===== config.mk =====
export PLATFORM = ihp-sg13g2
export DESIGN_NAME = flow_speed_dir_ctl
export DESIGN_NICKNAME = d
export VERILOG_FILES = /design/src/rtl/flow_speed_dir_ctl.sv
export SDC_FILE = /design/constraint.sdc
export NUM_CORES = 1
export LEC_CHECK = 0
export BUFFER_PORTS_ARGS = -buffer_cell sg13g2_buf_2
export CORE_ASPECT_RATIO = 0.75
export CORE_UTILIZATION = 54
export CTS_CLUSTER_SIZE = 6
export DETAILED_ROUTE_END_ITERATION = 8
export GPL_ROUTABILITY_DRIVEN = 0
export MAX_ROUTING_LAYER = Metal4
export PLACE_DENSITY = 0.73
export SYNTH_ARGS = -nofsm -noshare
export SYNTH_HDL_FRONTEND = slang
export SYNTH_SLANG_ARGS = --single-unit

===== constraint.sdc =====
create_clock -name clk -period 3.9 [get_ports clk]
set_input_delay 0.78 -clock clk [delete_from_list [all_inputs] [get_ports clk]]
set_output_delay 0.78 -clock clk [all_outputs]
set_load 0.005 [all_outputs]

===== src/rtl/flow_speed_dir_ctl.sv =====
// rtl/flow_speed_dir_ctl.sv - debounced button control and step-strobe generator for the LED flow shifter
module flow_speed_dir_ctl #(
  parameter int BASE_PERIOD = 25_000_000,
  parameter int DB_CYCLES   = 1_000_000
) (
  input  logic       clk,
  input  logic       rst,
  input  logic       btn_dir,
  input  logic       btn_speed,
  input  logic       btn_pause,
  output logic       dir,
  output logic       clk_bps,
  output logic [1:0] speed,
  output logic       paused
);

  localparam int CW = $clog2(BASE_PERIOD);
  localparam int DW = $clog2(DB_CYCLES);
  localparam logic [DW-1:0] DB_LAST = DW'(DB_CYCLES - 1);

  // Bit order for all per-button vectors: [0] dir, [1] speed, [2] pause.
  logic [2:0]         raw;
  logic [2:0]         sync1;
  logic [2:0]         sync2;
  logic [2:0]         db;
  logic [2:0]         db_q;
  logic [2:0]         press;
  logic [2:0][DW-1:0] db_cnt;

  logic          dir_press;
  logic          speed_press;
  logic          pause_press;
  logic [CW-1:0] cnt;
  logic [31:0]   period;
  logic [CW-1:0] last;
  logic          terminal;

  assign raw = {btn_pause, btn_speed, btn_dir};

  always_ff @(posedge clk or posedge rst) begin
    if (rst) begin
      sync1  <= '0;
      sync2  <= '0;
      db     <= '0;
      db_q   <= '0;
      db_cnt <= '0;
    end else begin
      sync1 <= raw;
      sync2 <= sync1;
      db_q  <= db;
      for (int i = 0; i < 3; i++) begin
        // Any cycle where the synchronized level agrees with db restarts the stability window.
        if (sync2[i] == db[i]) begin
          db_cnt[i] <= '0;
        end else if (db_cnt[i] == DB_LAST) begin
          db[i]     <= sync2[i];
          db_cnt[i] <= '0;
        end else begin
          db_cnt[i] <= db_cnt[i] + DW'(1);
        end
      end
    end
  end

  assign press = db & ~db_q;
  assign dir_press   = press[0];
  assign speed_press = press[1];
  assign pause_press = press[2];

  assign period   = 32'(BASE_PERIOD) >> speed;
  assign last     = CW'(period - 32'd1);
  assign terminal = (cnt == last);

  always_ff @(posedge clk or posedge rst) begin
    if (rst) begin
      dir     <= 1'b0;
      speed   <= 2'd0;
      paused  <= 1'b0;
      clk_bps <= 1'b0;
      cnt     <= '0;
    end else begin
      if (dir_press)   dir    <= ~dir;
      if (speed_press) speed  <= speed + 2'd1;
      if (pause_press) paused <= ~paused;

      clk_bps <= 1'b0;
      // A speed change restarts the period; a pause landing on terminal count parks the counter there.
      if (speed_press) begin
        cnt <= '0;
      end else if (!paused) begin
        if (terminal) begin
          if (!pause_press) begin
            cnt     <= '0;
            clk_bps <= 1'b1;
          end
        end else begin
          cnt <= cnt + CW'(1);
        end
      end
    end
  end

endmodule


==> results, run 1 <==
- The share of the Yosys chip area taken by registers is 51.1%.
- For this configuration, the core starts out at a cell density of 55.6%.
- After floorplanning, the core was divided into 30 placement rows.
- The leakage power figure is 501 nW.
- The tree is rooted in a buf_8.
- For this design, the sink count on the clock tree is 102.
- The number of H-tree levels is 4.
- In this run, placement finished with an instance count of 588.
- After synthesis, the netlist uses 28 different library cells.
- The number of failing hold endpoints at the final stage is 0.
- Summing every instance area after synthesis gives 9780 um^2.
- The share of cells above drive strength 1 is 5.04%.
- 0 antenna diodes ended up in the layout.
- The number of clock buffers added by TritonCTS is 17.
- The path type of the worst setup path is reg -> reg.
- The synthesized design spends more area on one cell type than any other, namely dfrbpq_1.
- For this run, the share of the core covered by cells in the final layout is 60.1%.
- For the final routed database, the setup TNS stands at 0 ns.
- Counting every net in the synthesized netlist gives 590.
- The number of tap cells added at floorplan is 0.
- Summing all multi-input logic gate instances after layout gives 4290 um^2.
- VDD sags by at most 0.00186 V.
- Setup repair after global routing left no endpoint under its margin.
- The relative slew slack is 83.1%.
- The placed wire-length estimate after detailed placement is 10.5 mm.
- The setup violation total in the final timing report is 0.
- The maximum clock frequency is 0.518 GHz.
- The register area is 5000 um^2.
- The number of DRC violations after detailed-routing iteration 0 is 256.
- The clock period minus worst slack is 1.93 ns.
- The total detailed-routing wirelength is 14.4 mm.
- The run finished, with violations left.
- The final reports fail on fanout limit.
- After detailed routing, the average wire length per cell comes to 23.4 um.
- The first detailed-routing pass ran for 4 iterations.
- For this block, the via count after detailed routing is 3,954.
- In this run, synthesis produced a sequential element count of 102.
- The number of vias per cell is 6.43.
- The largest net degree at the start of global routing is 17.
- The total power is 2.39 mW.
- Averaged over all synthesized cells, the footprint is 16.7 um^2.
- The worst path arrival time is 2.09 ns.
- For this design, the CTS-stage hold fixing added 0 buffers.
- At the worst endpoint, the required time is 4.06 ns.
- The layout net count is 612.
- The number of antenna violations at the first check in global routing came to 0.
- The detail route stage leaves a number of antenna-violating nets equal to 0.
- The count of cells resized by post-cts repair is 0.
- The I/O pin count is 10.
- In this run the worst path has a maximum fanout of 8.
- Max-cap violations in this run came to 0.
- The filler cells instantiated in the layout total 875.
- The cell count after synthesis came out at 585.
- The non-filler instance count after layout is 615.
- The area share of the largest cell type after synthesis is 51.1%.
- In this run the tool buffered the top-level ports with 9 buffer cells.
- The class of the worst hold path is reg -> reg.
- STA classifies the critical path endpoint as a flop.
- The area overhead of the layout relative to synthesis is 7.94%.
- The slew at the pin closest to its max-slew limit is 0.424 ns.
- Dividing total power by cell area gives a power density of 226 nW/um^2.
- After synthesis, the cell types taking the most area are dfrbpq_1 51%, nor2_1 6.9%, xnor2_1 6.7%.
- The via count of the first global-routing pass is 4,052.
- The aggregate global routing overflow is 0.
- The clock tree from TritonCTS is done.
- The setup skew after layout is 0.00494 ns.
- At the later pin of the worst-skew pair, clock insertion delay measures 0.30 ns.
- For this run, the number of Yosys warnings is 1.
- The post-placement cell area is 9750 um^2.
- The commonest register cell after synthesis is dfrbpq_1.
- The nature of the critical path startpoint is a flop.
- The horizontal die dimension is 190 um.
- After routing the design area is 10,600 um^2.
- In the routed design, unresolved DRC markers number 0.
- The longest clock path from root to sink contains 2 buffers.
- The clock slew at the register clock pins of the worst setup and hold paths is 0.03 ns.
- The core region is 17,600 um^2.
- The die covers 28,900 um^2.
- After layout, the worst path uses 49.5% of the clock period.
- The global-route wire length before repair is 24.1 mm.
- The library cell used most frequently in the layout, excluding fill and tap cells, is dfrbpq_1.
- Global routing used 9.70% of the available tracks.
- Post-CTS timing repair inserted 0 buffers for setup.
- The final count of pins violating max slew is 0.
- Leaving out fill and tap cells, the most frequent cells in the layout are 102 x dfrbpq_1, 93 x nor2_1, 53 x nand2_1, 45 x xnor2_1, 36 x inv_1.
- The max-fanout violation count is 1.
- The overall die height is 152 um.
==> cells by family (layout without fill, tap and decap cells) <==
| kind of cell | Yosys count | count (layout) | share of synthesized area [%] |
|---|---|---|---|
| AOI/OAI and AO/OA | 44 | 44 | 4.24 |
| xor gates and xnor gates | 72 | 72 | 10.7 |
| buffers and inverters | 66 | 96 | 5.08 |
| DFF | 102 | 102 | 51.1 |
| muxes | 17 | 17 | 3.15 |
| and+or+nand+nor | 284 | 284 | 25.7 |
==> synthesized netlist by cell type (all sizes together) (14+ instances only) <==
cell type	n
a21oi	26
and2	15
buf	40
dfrbpq	102
inv	26
mux2	17
nand2	53
nand3	30
nand4	22
nor2	94
nor3	14
nor4	14
xnor2	45
xor2	27
==> stage by stage <==
step / hold WS [ns] / worst slack, ns
6_report: 0.195 / 1.97
5_1_grt: 0.208 / 1.82
3_3_place_gp: 0.186 / 1.94
4_1_cts: 0.193 / 1.98
2_1_floorplan: 0.184 / 1.16
3_5_place_dp: 0.188 / 1.91
==> sequential cells by signal, indices dropped and copies added (netlist names), 2 cells and up <==
name,cells
speed,2
cnt,25
db_q,3
db,3
db_cnt,60
sync1,3
sync2,3
==> metal layers <==
metal	track usage (%)	wire length, um	up-vias
Metal1	-	-	2084
Metal2	16.9	7500	1794
Metal3	11.6	6490	76
Metal4	0.0610	387	0
Metal5	-	0	-
==> worst max-delay path: stages (launching register included) <==
cell and delay (ns):
dfrbpq_1 0.22, buf_1 0.20, nand2_1 0.08, or4_1 0.18, a22oi_1 0.09, nand4_1 0.37
buf_1 0.27, buf_1 0.18, mux2_1 0.16, a21oi_1 0.06
==> path summary, 6_finish.rpt <==
kind / from / endpoint / slack, ns / cells past startpoint
max: cnt[10] / cnt[23] / 1.97 / 9
min: sync1[0] / sync2[0] / 0.19 / 0
max reg2reg: cnt[10] / cnt[23] / 1.97 / 9
min reg2reg: sync1[0] / sync2[0] / 0.19 / 0
max in group asynchronous: rst / db_cnt[57] / 2.23 / 6
min in group asynchronous: rst / db_cnt[28] / 0.78 / 2
==> layout make-up <==
| class | instances | share of cell area [%] |
|---|---|---|
| clock buffers | 17 | 7.10 |
| clock inverters | 10 | 0.516 |
| inverters | 26 | 1.34 |
| multi-input cells | 417 | 40.6 |
| flip-flops and latches | 102 | 47.3 |
| repair buffers | 43 | 3.11 |
==> report_power, final <==
group | internal [mW] | switching, mW | total [mW]
clock network | 0.621 | 0.308 | 0.930
logic | 0.00879 | 0.0222 | 0.0310
registers | 1.42 | 0.00593 | 1.43
total | 2.05 | 0.336 | 2.39
(Power assumes the default switching activity.)
==> run 2, diff against run 1 <==
--- a/config.mk
+++ b/config.mk
@@ -12,7 +12,7 @@
 export DETAILED_ROUTE_END_ITERATION = 8
 export GPL_ROUTABILITY_DRIVEN = 0
 export MAX_ROUTING_LAYER = Metal4
-export PLACE_DENSITY = 0.73
+export PLACE_DENSITY = 0.76
 export SYNTH_ARGS = -nofsm -noshare
 export SYNTH_HDL_FRONTEND = slang
 export SYNTH_SLANG_ARGS = --single-unit
==> constraint.sdc (replaced) <==
create_clock -name clk -period 1.56 [get_ports clk]
set_input_delay 0.312 -clock clk [delete_from_list [all_inputs] [get_ports clk]]
set_output_delay 0.312 -clock clk [all_outputs]
set_load 0.005 [all_outputs]
==> run 2 against run 1 <==
Effect of this change: the run still ends with fanout limit unresolved; fmax increased by 34%; sequential share of layout area shrank 0.51 points; setup slack got worse by 1.8 ns; clock skew increased by 0.0034 ns; sequential cell count unchanged; die area did not move; cell count increased by 2.3%; global-route usage about the same; power is 150% higher; utilization rose by 0.66 points; combinational power rose to 2.6 times the previous value; critical endpoint is now cnt[9]; highest routed layer unchanged.
==> results, run 2 (synthesized netlist as in run 1, its figures left out) <==
- Setup slack closes at 0.119 ns.
- The final count of pins violating max slew came to 0.
- Of the cells placed in the final design, the portion with a size suffix greater than 1 is 5.72%.
- The number of antenna diodes in the final layout is 0.
- The worst path arrival time is 1.61 ns.
- In this run the power density over the cells is 558 nW/um^2.
- The worst hold path begins at btn_dir.
- The max-fanout violation count is 1.
- The most common library cell in the layout ignoring fill and taps is dfrbpq_1.
- The placed wire-length estimate after detailed placement is 10.4 mm.
- In this run the number of H-tree levels came out at 4.
- The clock period minus worst slack is 1.44 ns.
- The number of optimization iterations in the first detailed-route pass is 4.
- STA classifies the critical path startpoint as a flop.
- Along the worst path, the maximum fanout reaches 8.
- After detailed routing, the average wire length per cell comes to 22.6 um.
- In the layout the commonest cells are 102 x dfrbpq_1, 93 x nor2_1, 53 x nand2_1, 45 x xnor2_1, 44 x buf_1.
- The clock passes through at most 2 buffers.
- The number of failing hold endpoints at the final stage came to 0.
- Counting the fill cells in the layout gives 889.
- The share of the clock period used by the worst path is 92.4%.
- The tool flagged a number of max-cap violations equal to 0.
- The die covers 28,900 um^2.
- In this run the vertical extent of the chip is 152 um.
- In the final layout, the registers with the most flip-flops are db_cnt (60), cnt (25).
- The area overhead of the layout relative to synthesis is 9.13%.
- Setup violations remaining at the end of the flow were counted as 0.
- OpenSTA, run right after detailed placement, puts the worst setup slack at 0.0962 ns.
- The leakage power figure is 490 nW.
- Post-CTS timing repair inserted 0 buffers for setup.
- For the final routed database, the setup TNS stands at 0 ns.
- The endpoint type of the worst setup path is a flop.
- The number of buffers added on ports is 9.
- In this run the remaining antenna-violating nets after routing total 0.
- In the final design database the tool counted 626 nets.
- STA puts the critical path data required time at 1.73 ns.
- The initial cell density of the core is 55.6%.
- The row count is 30.
- The path type of the worst setup path is reg -> reg.
- After detailed placement, the design holds a cell count of 602.
- For hold timing, the worst endpoint is sync1[0].
- The I/O pin count is 10.
- The TritonCTS buffer count is 17.
- The global-route wire length before repair is 24.4 mm.
- The flow inserted 0 tap cells.
- The area of the core region is 17,600 um^2.
- The class of the worst hold path is in -> reg.
- Dividing the detail-routed via count by the number of cells gives 6.39.
- The number of hold buffers added after cts is 0.
- The clock tree from TritonCTS is done.
- The most critical setup path has its startpoint at cnt[3].
- The post-placement cell area is 9860 um^2.
- db_cnt holds more flip-flops than any other register.
- The peak ir drop on the vdd network is 0.00558 V.
- Measured against its own limit, the worst slew margin works out to 86.6%.
- Counting every sink on the clock net gives 102.
- The buffer cell driving the clock tree root is buf_8.
- The horizontal die dimension is 190 um.
- The utilization of the core after routing is 60.7%.
- The via count of the first global-routing pass is 4,146.
- The tightest hold margin is 0.0943 ns.
- After clock tree synthesis, the clock-pin slew on the worst setup and hold paths is 0.03 ns.
- The total power is 5.96 mW.
- After detailed routing, the Metal3 layer carries 6.32 mm of wire.
- The largest net degree at the start of global routing is 17.
- The endpoint of the worst-slack reg-to-reg timing path is cnt[9].
- The register with the most flip-flops in the layout has 60 of them.
- The clock arrives with 0.00829 ns of skew.
- Derived from the worst setup path, the maximum achievable clock frequency is 0.694 GHz.
- At the pin with the least slew margin, the transition time is 0.337 ns.
- The wire length on Metal4 is 370 um.
- The number of antenna violations at the first check in global routing is 0.
- Excluding fillers, the count of instances in the completed layout stands at 629.
- In this run, the number of DRC markers left after iteration 0 of detailed routing was 267.
- Setup repair after global routing left no endpoint under its margin.
- The final reports fail on fanout limit.
- The flow ran to the end, but the final reports show violations.
- The worst-case register-to-register setup slack is 0.12 ns.
- The finished cells cover 10,700 um^2.
- In this run the critical register-to-register path is launched from cnt[3].
- In the routed design, unresolved DRC markers number 0.
- For this run the aggregate overflow at the end of global routing stands at 0.
- The count of vias placed by the detailed router is 4,021.
- Global routing used 9.73% of the available tracks across all layers.
- For this block, the routed nets add up to 14.2 mm of wire.
- For the worst flop-to-flop path, the logic depth is 7.
- The clock insertion delay at the later pin of the skew report is 0.30 ns.
- The cell depth of the worst min-delay path is 1.
- The routed length on Metal2 is 7.54 mm.
run 2: changes by cell type in the layout (fill, tap and decap cells not counted), sizes merged:
cell  change
buf      +14
run 2: what timing repair did:
action                                  in CTS  in global routing
endpoints found under the setup margin       0                 15
gates resized for setup                      0                  3
endpoints found under the hold margin        0                  0
run 2: worst max-delay path by stage:
stage / endpoint / cells after the start
2_1_floorplan: clk_bps / 1
3_3_place_gp: cnt[19] / 7
3_5_place_dp: cnt[18] / 7
4_1_cts: cnt[18] / 7
5_1_grt: cnt[5] / 8
6_report: cnt[9] / 7
run 2: where the power goes:
group | total [mW] | internal (mW) | switching (mW)
clock network | 2.31 | 1.55 | 0.758
logic | 0.0813 | 0.0235 | 0.0577
registers | 3.57 | 3.55 | 0.0141
total | 5.96 | 5.13 | 0.830
run 2: per-layer routing:
metal   share of wire, %  GRT usage (%)
Metal2                53           17.7
Metal3                44           11.1
Metal4               2.6         0.0762
Metal5                 0              -
run 2: final cells by class:
type / instances / area, um^2 / share of cell area [%]
Clock inverter: 10 / 54.4 / 0.510
Timing Repair Buffer: 57 / 443 / 4.15
Multi-Input combinational cell: 417 / 4290 / 40.2
Sequential cell: 102 / 5000 / 46.8
Inverter: 26 / 143 / 1.34
Clock buffer: 17 / 749 / 7.02
run 2: critical path, cell delays in order (launching register included):
cell and delay [ns]:
dfrbpq_1 0.26, nand3b_1 0.13, or4_1 0.20, a22oi_1 0.10
nand4_1 0.20, buf_2 0.19, mux2_1 0.15, a21oi_1 0.08
==> run 3, diff against run 2 <==
--- a/config.mk
+++ b/config.mk
@@ -6,7 +6,6 @@
 export NUM_CORES = 1
 export LEC_CHECK = 0
 export BUFFER_PORTS_ARGS = -buffer_cell sg13g2_buf_2
-export CORE_ASPECT_RATIO = 0.75
 export CORE_UTILIZATION = 54
 export CTS_CLUSTER_SIZE = 6
 export DETAILED_ROUTE_END_ITERATION = 8
==> run 3 against run 2 <==
Effect of this change: the run still ends with fanout limit unresolved; clock-buffer cell count is the same; fmax is 3.6% lower; non-clock buffer count shrank 1; highest routed layer unchanged; register-to-register slack lost 0.05 ns; cell count shrank 0.16%; power fell by 15%; setup slack got worse by 0.054 ns.
==> results, run 3 (synthesized netlist as in run 1, its figures left out) <==
- The clock tree from TritonCTS is done.
- The final route contains 4,035 vias.
- The tree is rooted in a buf_4.
- The worst min-delay path endpoint is sync1[0].
- The area overhead of the layout relative to synthesis is 5.53%.
- The number of buffers on the longest clock path is 2.
- The overall track demand over capacity in global routing is 9.69%.
- IR analysis of the VDD net gives a maximum drop of 0.00534 V.
- The average routed wire per standard cell is 22.8 um.
- Clock-pin slew was measured on the worst setup and hold paths at 0.04 ns.
- The path type of the worst setup path is reg -> reg.
- The global-route wire length before repair is 23.9 mm.
- The number of nets with antenna violations after detailed routing is 0.
- After detailed routing, the number of remaining DRC violations is 0.
- Global routing used 0.0952% of the available Metal4 tracks.
- Along the worst hold path, the cell count comes to 1.
- Among the stages of the critical path, the cell type that occurs most often is buf_1.
- Entering global routing, the biggest net connects 17 pins.
- Static timing analysis puts the maximum clock frequency at 0.669 GHz.
- In this run the power spent charging and discharging nets is 702 uW.
- The final count of pins violating max slew was 0.
- The clock insertion delay at the later pin of the skew report is 0.34 ns.
- The max-fanout violation count was 1.
- The endpoint of the worst-slack reg-to-reg timing path is cnt[14].
- The worst hold path begins at btn_dir.
- The Metal3 demand-to-capacity share in global routing is 10.2%.
- The full die area is 28,800 um^2.
- The layer with the highest usage after global routing is Metal2.
- The net switching share of the total power is 13.9%.
- After clock tree synthesis, the flow added hold-fix buffers numbering 0.
- The setup skew after layout is 0.00911 ns.
- The minimum setup slack in the final design is 0.0649 ns.
- The placed wire-length estimate after detailed placement is 10.6 mm.
- For this run, the slowest stage of the critical path takes 0.26 ns.
- In the layout the commonest cells are 102 x dfrbpq_1, 93 x nor2_1, 53 x nand2_1, 45 x xnor2_1, 41 x buf_1.
- Before antenna repair, the detailed router went through 4 iterations.
- The clock sink total is 102.
- The number of failing hold endpoints at the final stage is 0.
- The worst-case register-to-register setup slack is 0.06 ns.
- The net count of the finished layout is 625.
- OpenSTA, run right after detailed placement, puts the worst setup slack at 0.0696 ns.
- The area of the core region is 17,700 um^2.
- STA classifies the critical path endpoint as a flop.
- The I/O pin count is 10.
- Across the placement rows, the number of tap cells is 0.
- In the global route stage, Metal2 resource usage came out at 18.7%.
- The checks that failed: fanout limit.
- The launching point of the worst reg2reg path is cnt[0].
- The leakage power figure is 512 nW.
- The required time of the worst setup path is 1.78 ns.
- The worst-path maximum fanout is 8.
- Of the cells placed in the final design, the portion with a size suffix greater than 1 is 6.05%.
- The number of antenna diodes in the final layout is 0.
- The depth of the worst register-to-register path is 8.
- Port buffering added 9 buffers.
- Traced cell by cell, the critical path runs through nand3_1, a21oi_1, and3_1, nand4_1, buf_1, o21ai_1, buf_1, nor2_1.
- The max capacitance violation total is 0.
- Setup total negative slack on the finished layout was measured at 0 ns.
- Setup repair after global routing left no endpoint under its margin.
- The number of H-tree levels is 4.
- The setup violation total in the final timing report is 0.
- The number of DRC violations after detailed-routing iteration 0 is 219.
- Fill cells in the final layout number 920.
- The slew at the pin closest to its max-slew limit is 0.395 ns.
- The largest registers in the layout are db_cnt (60), cnt (25).
- The relative slew slack is 84.2%.
- The power density over the cells is 491 nW/um^2.
- On the critical path, the stage with the largest delay is an instance of dfrbpq_1.
- The aggregate global routing overflow is 0.
- The most common library cell in the layout ignoring fill and taps is dfrbpq_1.
- The clock period minus worst slack is 1.50 ns.
- The initial cell density of the core is 55.2%.
- The flow ran to the end, but the final reports show violations.
- The final critical path takes up 95.8% of the cycle.
- Data arrives at the worst endpoint at 1.72 ns.
- The row count is 35.
- The top register by number of flip-flops is db_cnt.
- The number of antenna violations at the first check in global routing is 0.
- Per report_power, the clock group accounts for 28.1% of the total.
- The via count of the first global-routing pass is 4,017.
- The number of vias per cell is 6.43.
- The sequential fraction of design power is 70.3%.
- The TritonCTS buffer count is 17.
- The flip-flop count of the largest register, all copies and words added is 60.
- The share of power burned in combinational logic is 1.6%.
- The min-delay analysis places its worst path in the category in -> reg.
- The cell internal power dissipation is 4.36 mW.
- The total detailed-routing wirelength is 14.3 mm.
- The worst setup path is launched from a flop.
- The horizontal die dimension is 170 um.
- The die is 170 um tall.
-- run 3: changes by cell type in the layout (fill, tap and decap cells not counted) --
cell	change
buf_16	-16
buf_8	+16
buf_1	-3
buf_2	+2
-- run 3: worst max path at each step --
stage,from,to,slack (ns),cells after the start
after floorplan,rst,clk_bps,0.15,1
after global placement,cnt[3],cnt[18],0.13,7
after detailed placement,cnt[3],cnt[19],0.07,7
after CTS,cnt[3],cnt[19],0.05,7
after global routing,cnt[0],cnt[17],0.01,8
final,cnt[0],cnt[14],0.06,8
-- run 3: repair_timing --
action,CTS,global route
endpoints found under the setup margin,0,12
resized for setup,0,2
setup buffers,0,1
-- run 3: final cells by class --
class / instances / area [um^2] / share of cell area, %
clock buffer: 17 / 392 / 3.80
clock inverter: 10 / 54.4 / 0.527
timing repair buffer: 56 / 448 / 4.34
inverter: 26 / 143 / 1.39
sequential: 102 / 5000 / 48.4
multi-input combinational: 417 / 4290 / 41.5
-- run 3: per-stage QoR --
stage | total power [mW] | utilization [%] | cells | area (um^2) | hold WS (ns)
floorplan | 3.65 | - | 585 | 9780 | 0.184
global placement | 3.68 | 55.7 | 600 | 9860 | 0.186
detailed placement | 3.68 | 55.7 | 600 | 9860 | 0.188
CTS | 5.09 | 58.2 | 627 | 10300 | 0.0556
global route | 5.21 | 58.3 | 628 | 10300 | 0.0338
finish | 5.06 | 58.3 | 628 | 10300 | 0.0643
-- run 3: power by group through the flow --
stage                     combinational [mW]  clock [mW]  sequential (mW)
after floorplan                       0.0528           0             3.60
after detailed placement              0.0815           0             3.60
after global placement                0.0793           0             3.60
final                                 0.0803        1.42             3.56
after global routing                  0.0911        1.56             3.56
after CTS                             0.0822        1.45             3.56
-- run 3: per-layer routing --
metal | wire [um] | share of wire, %
Metal2 | 7920 | 55
Metal3 | 5840 | 41
Metal4 | 548 | 3.8
Metal5 | 0 | 0
-- run 3: critical path, delay by kind of cell (launching register included) --
kind	cells	cell delay, ns
AND/OR/NAND/NOR	4	0.57
buffers and inverters	2	0.31
flip-flops	1	0.26
AO/OA/AOI/OAI	2	0.24
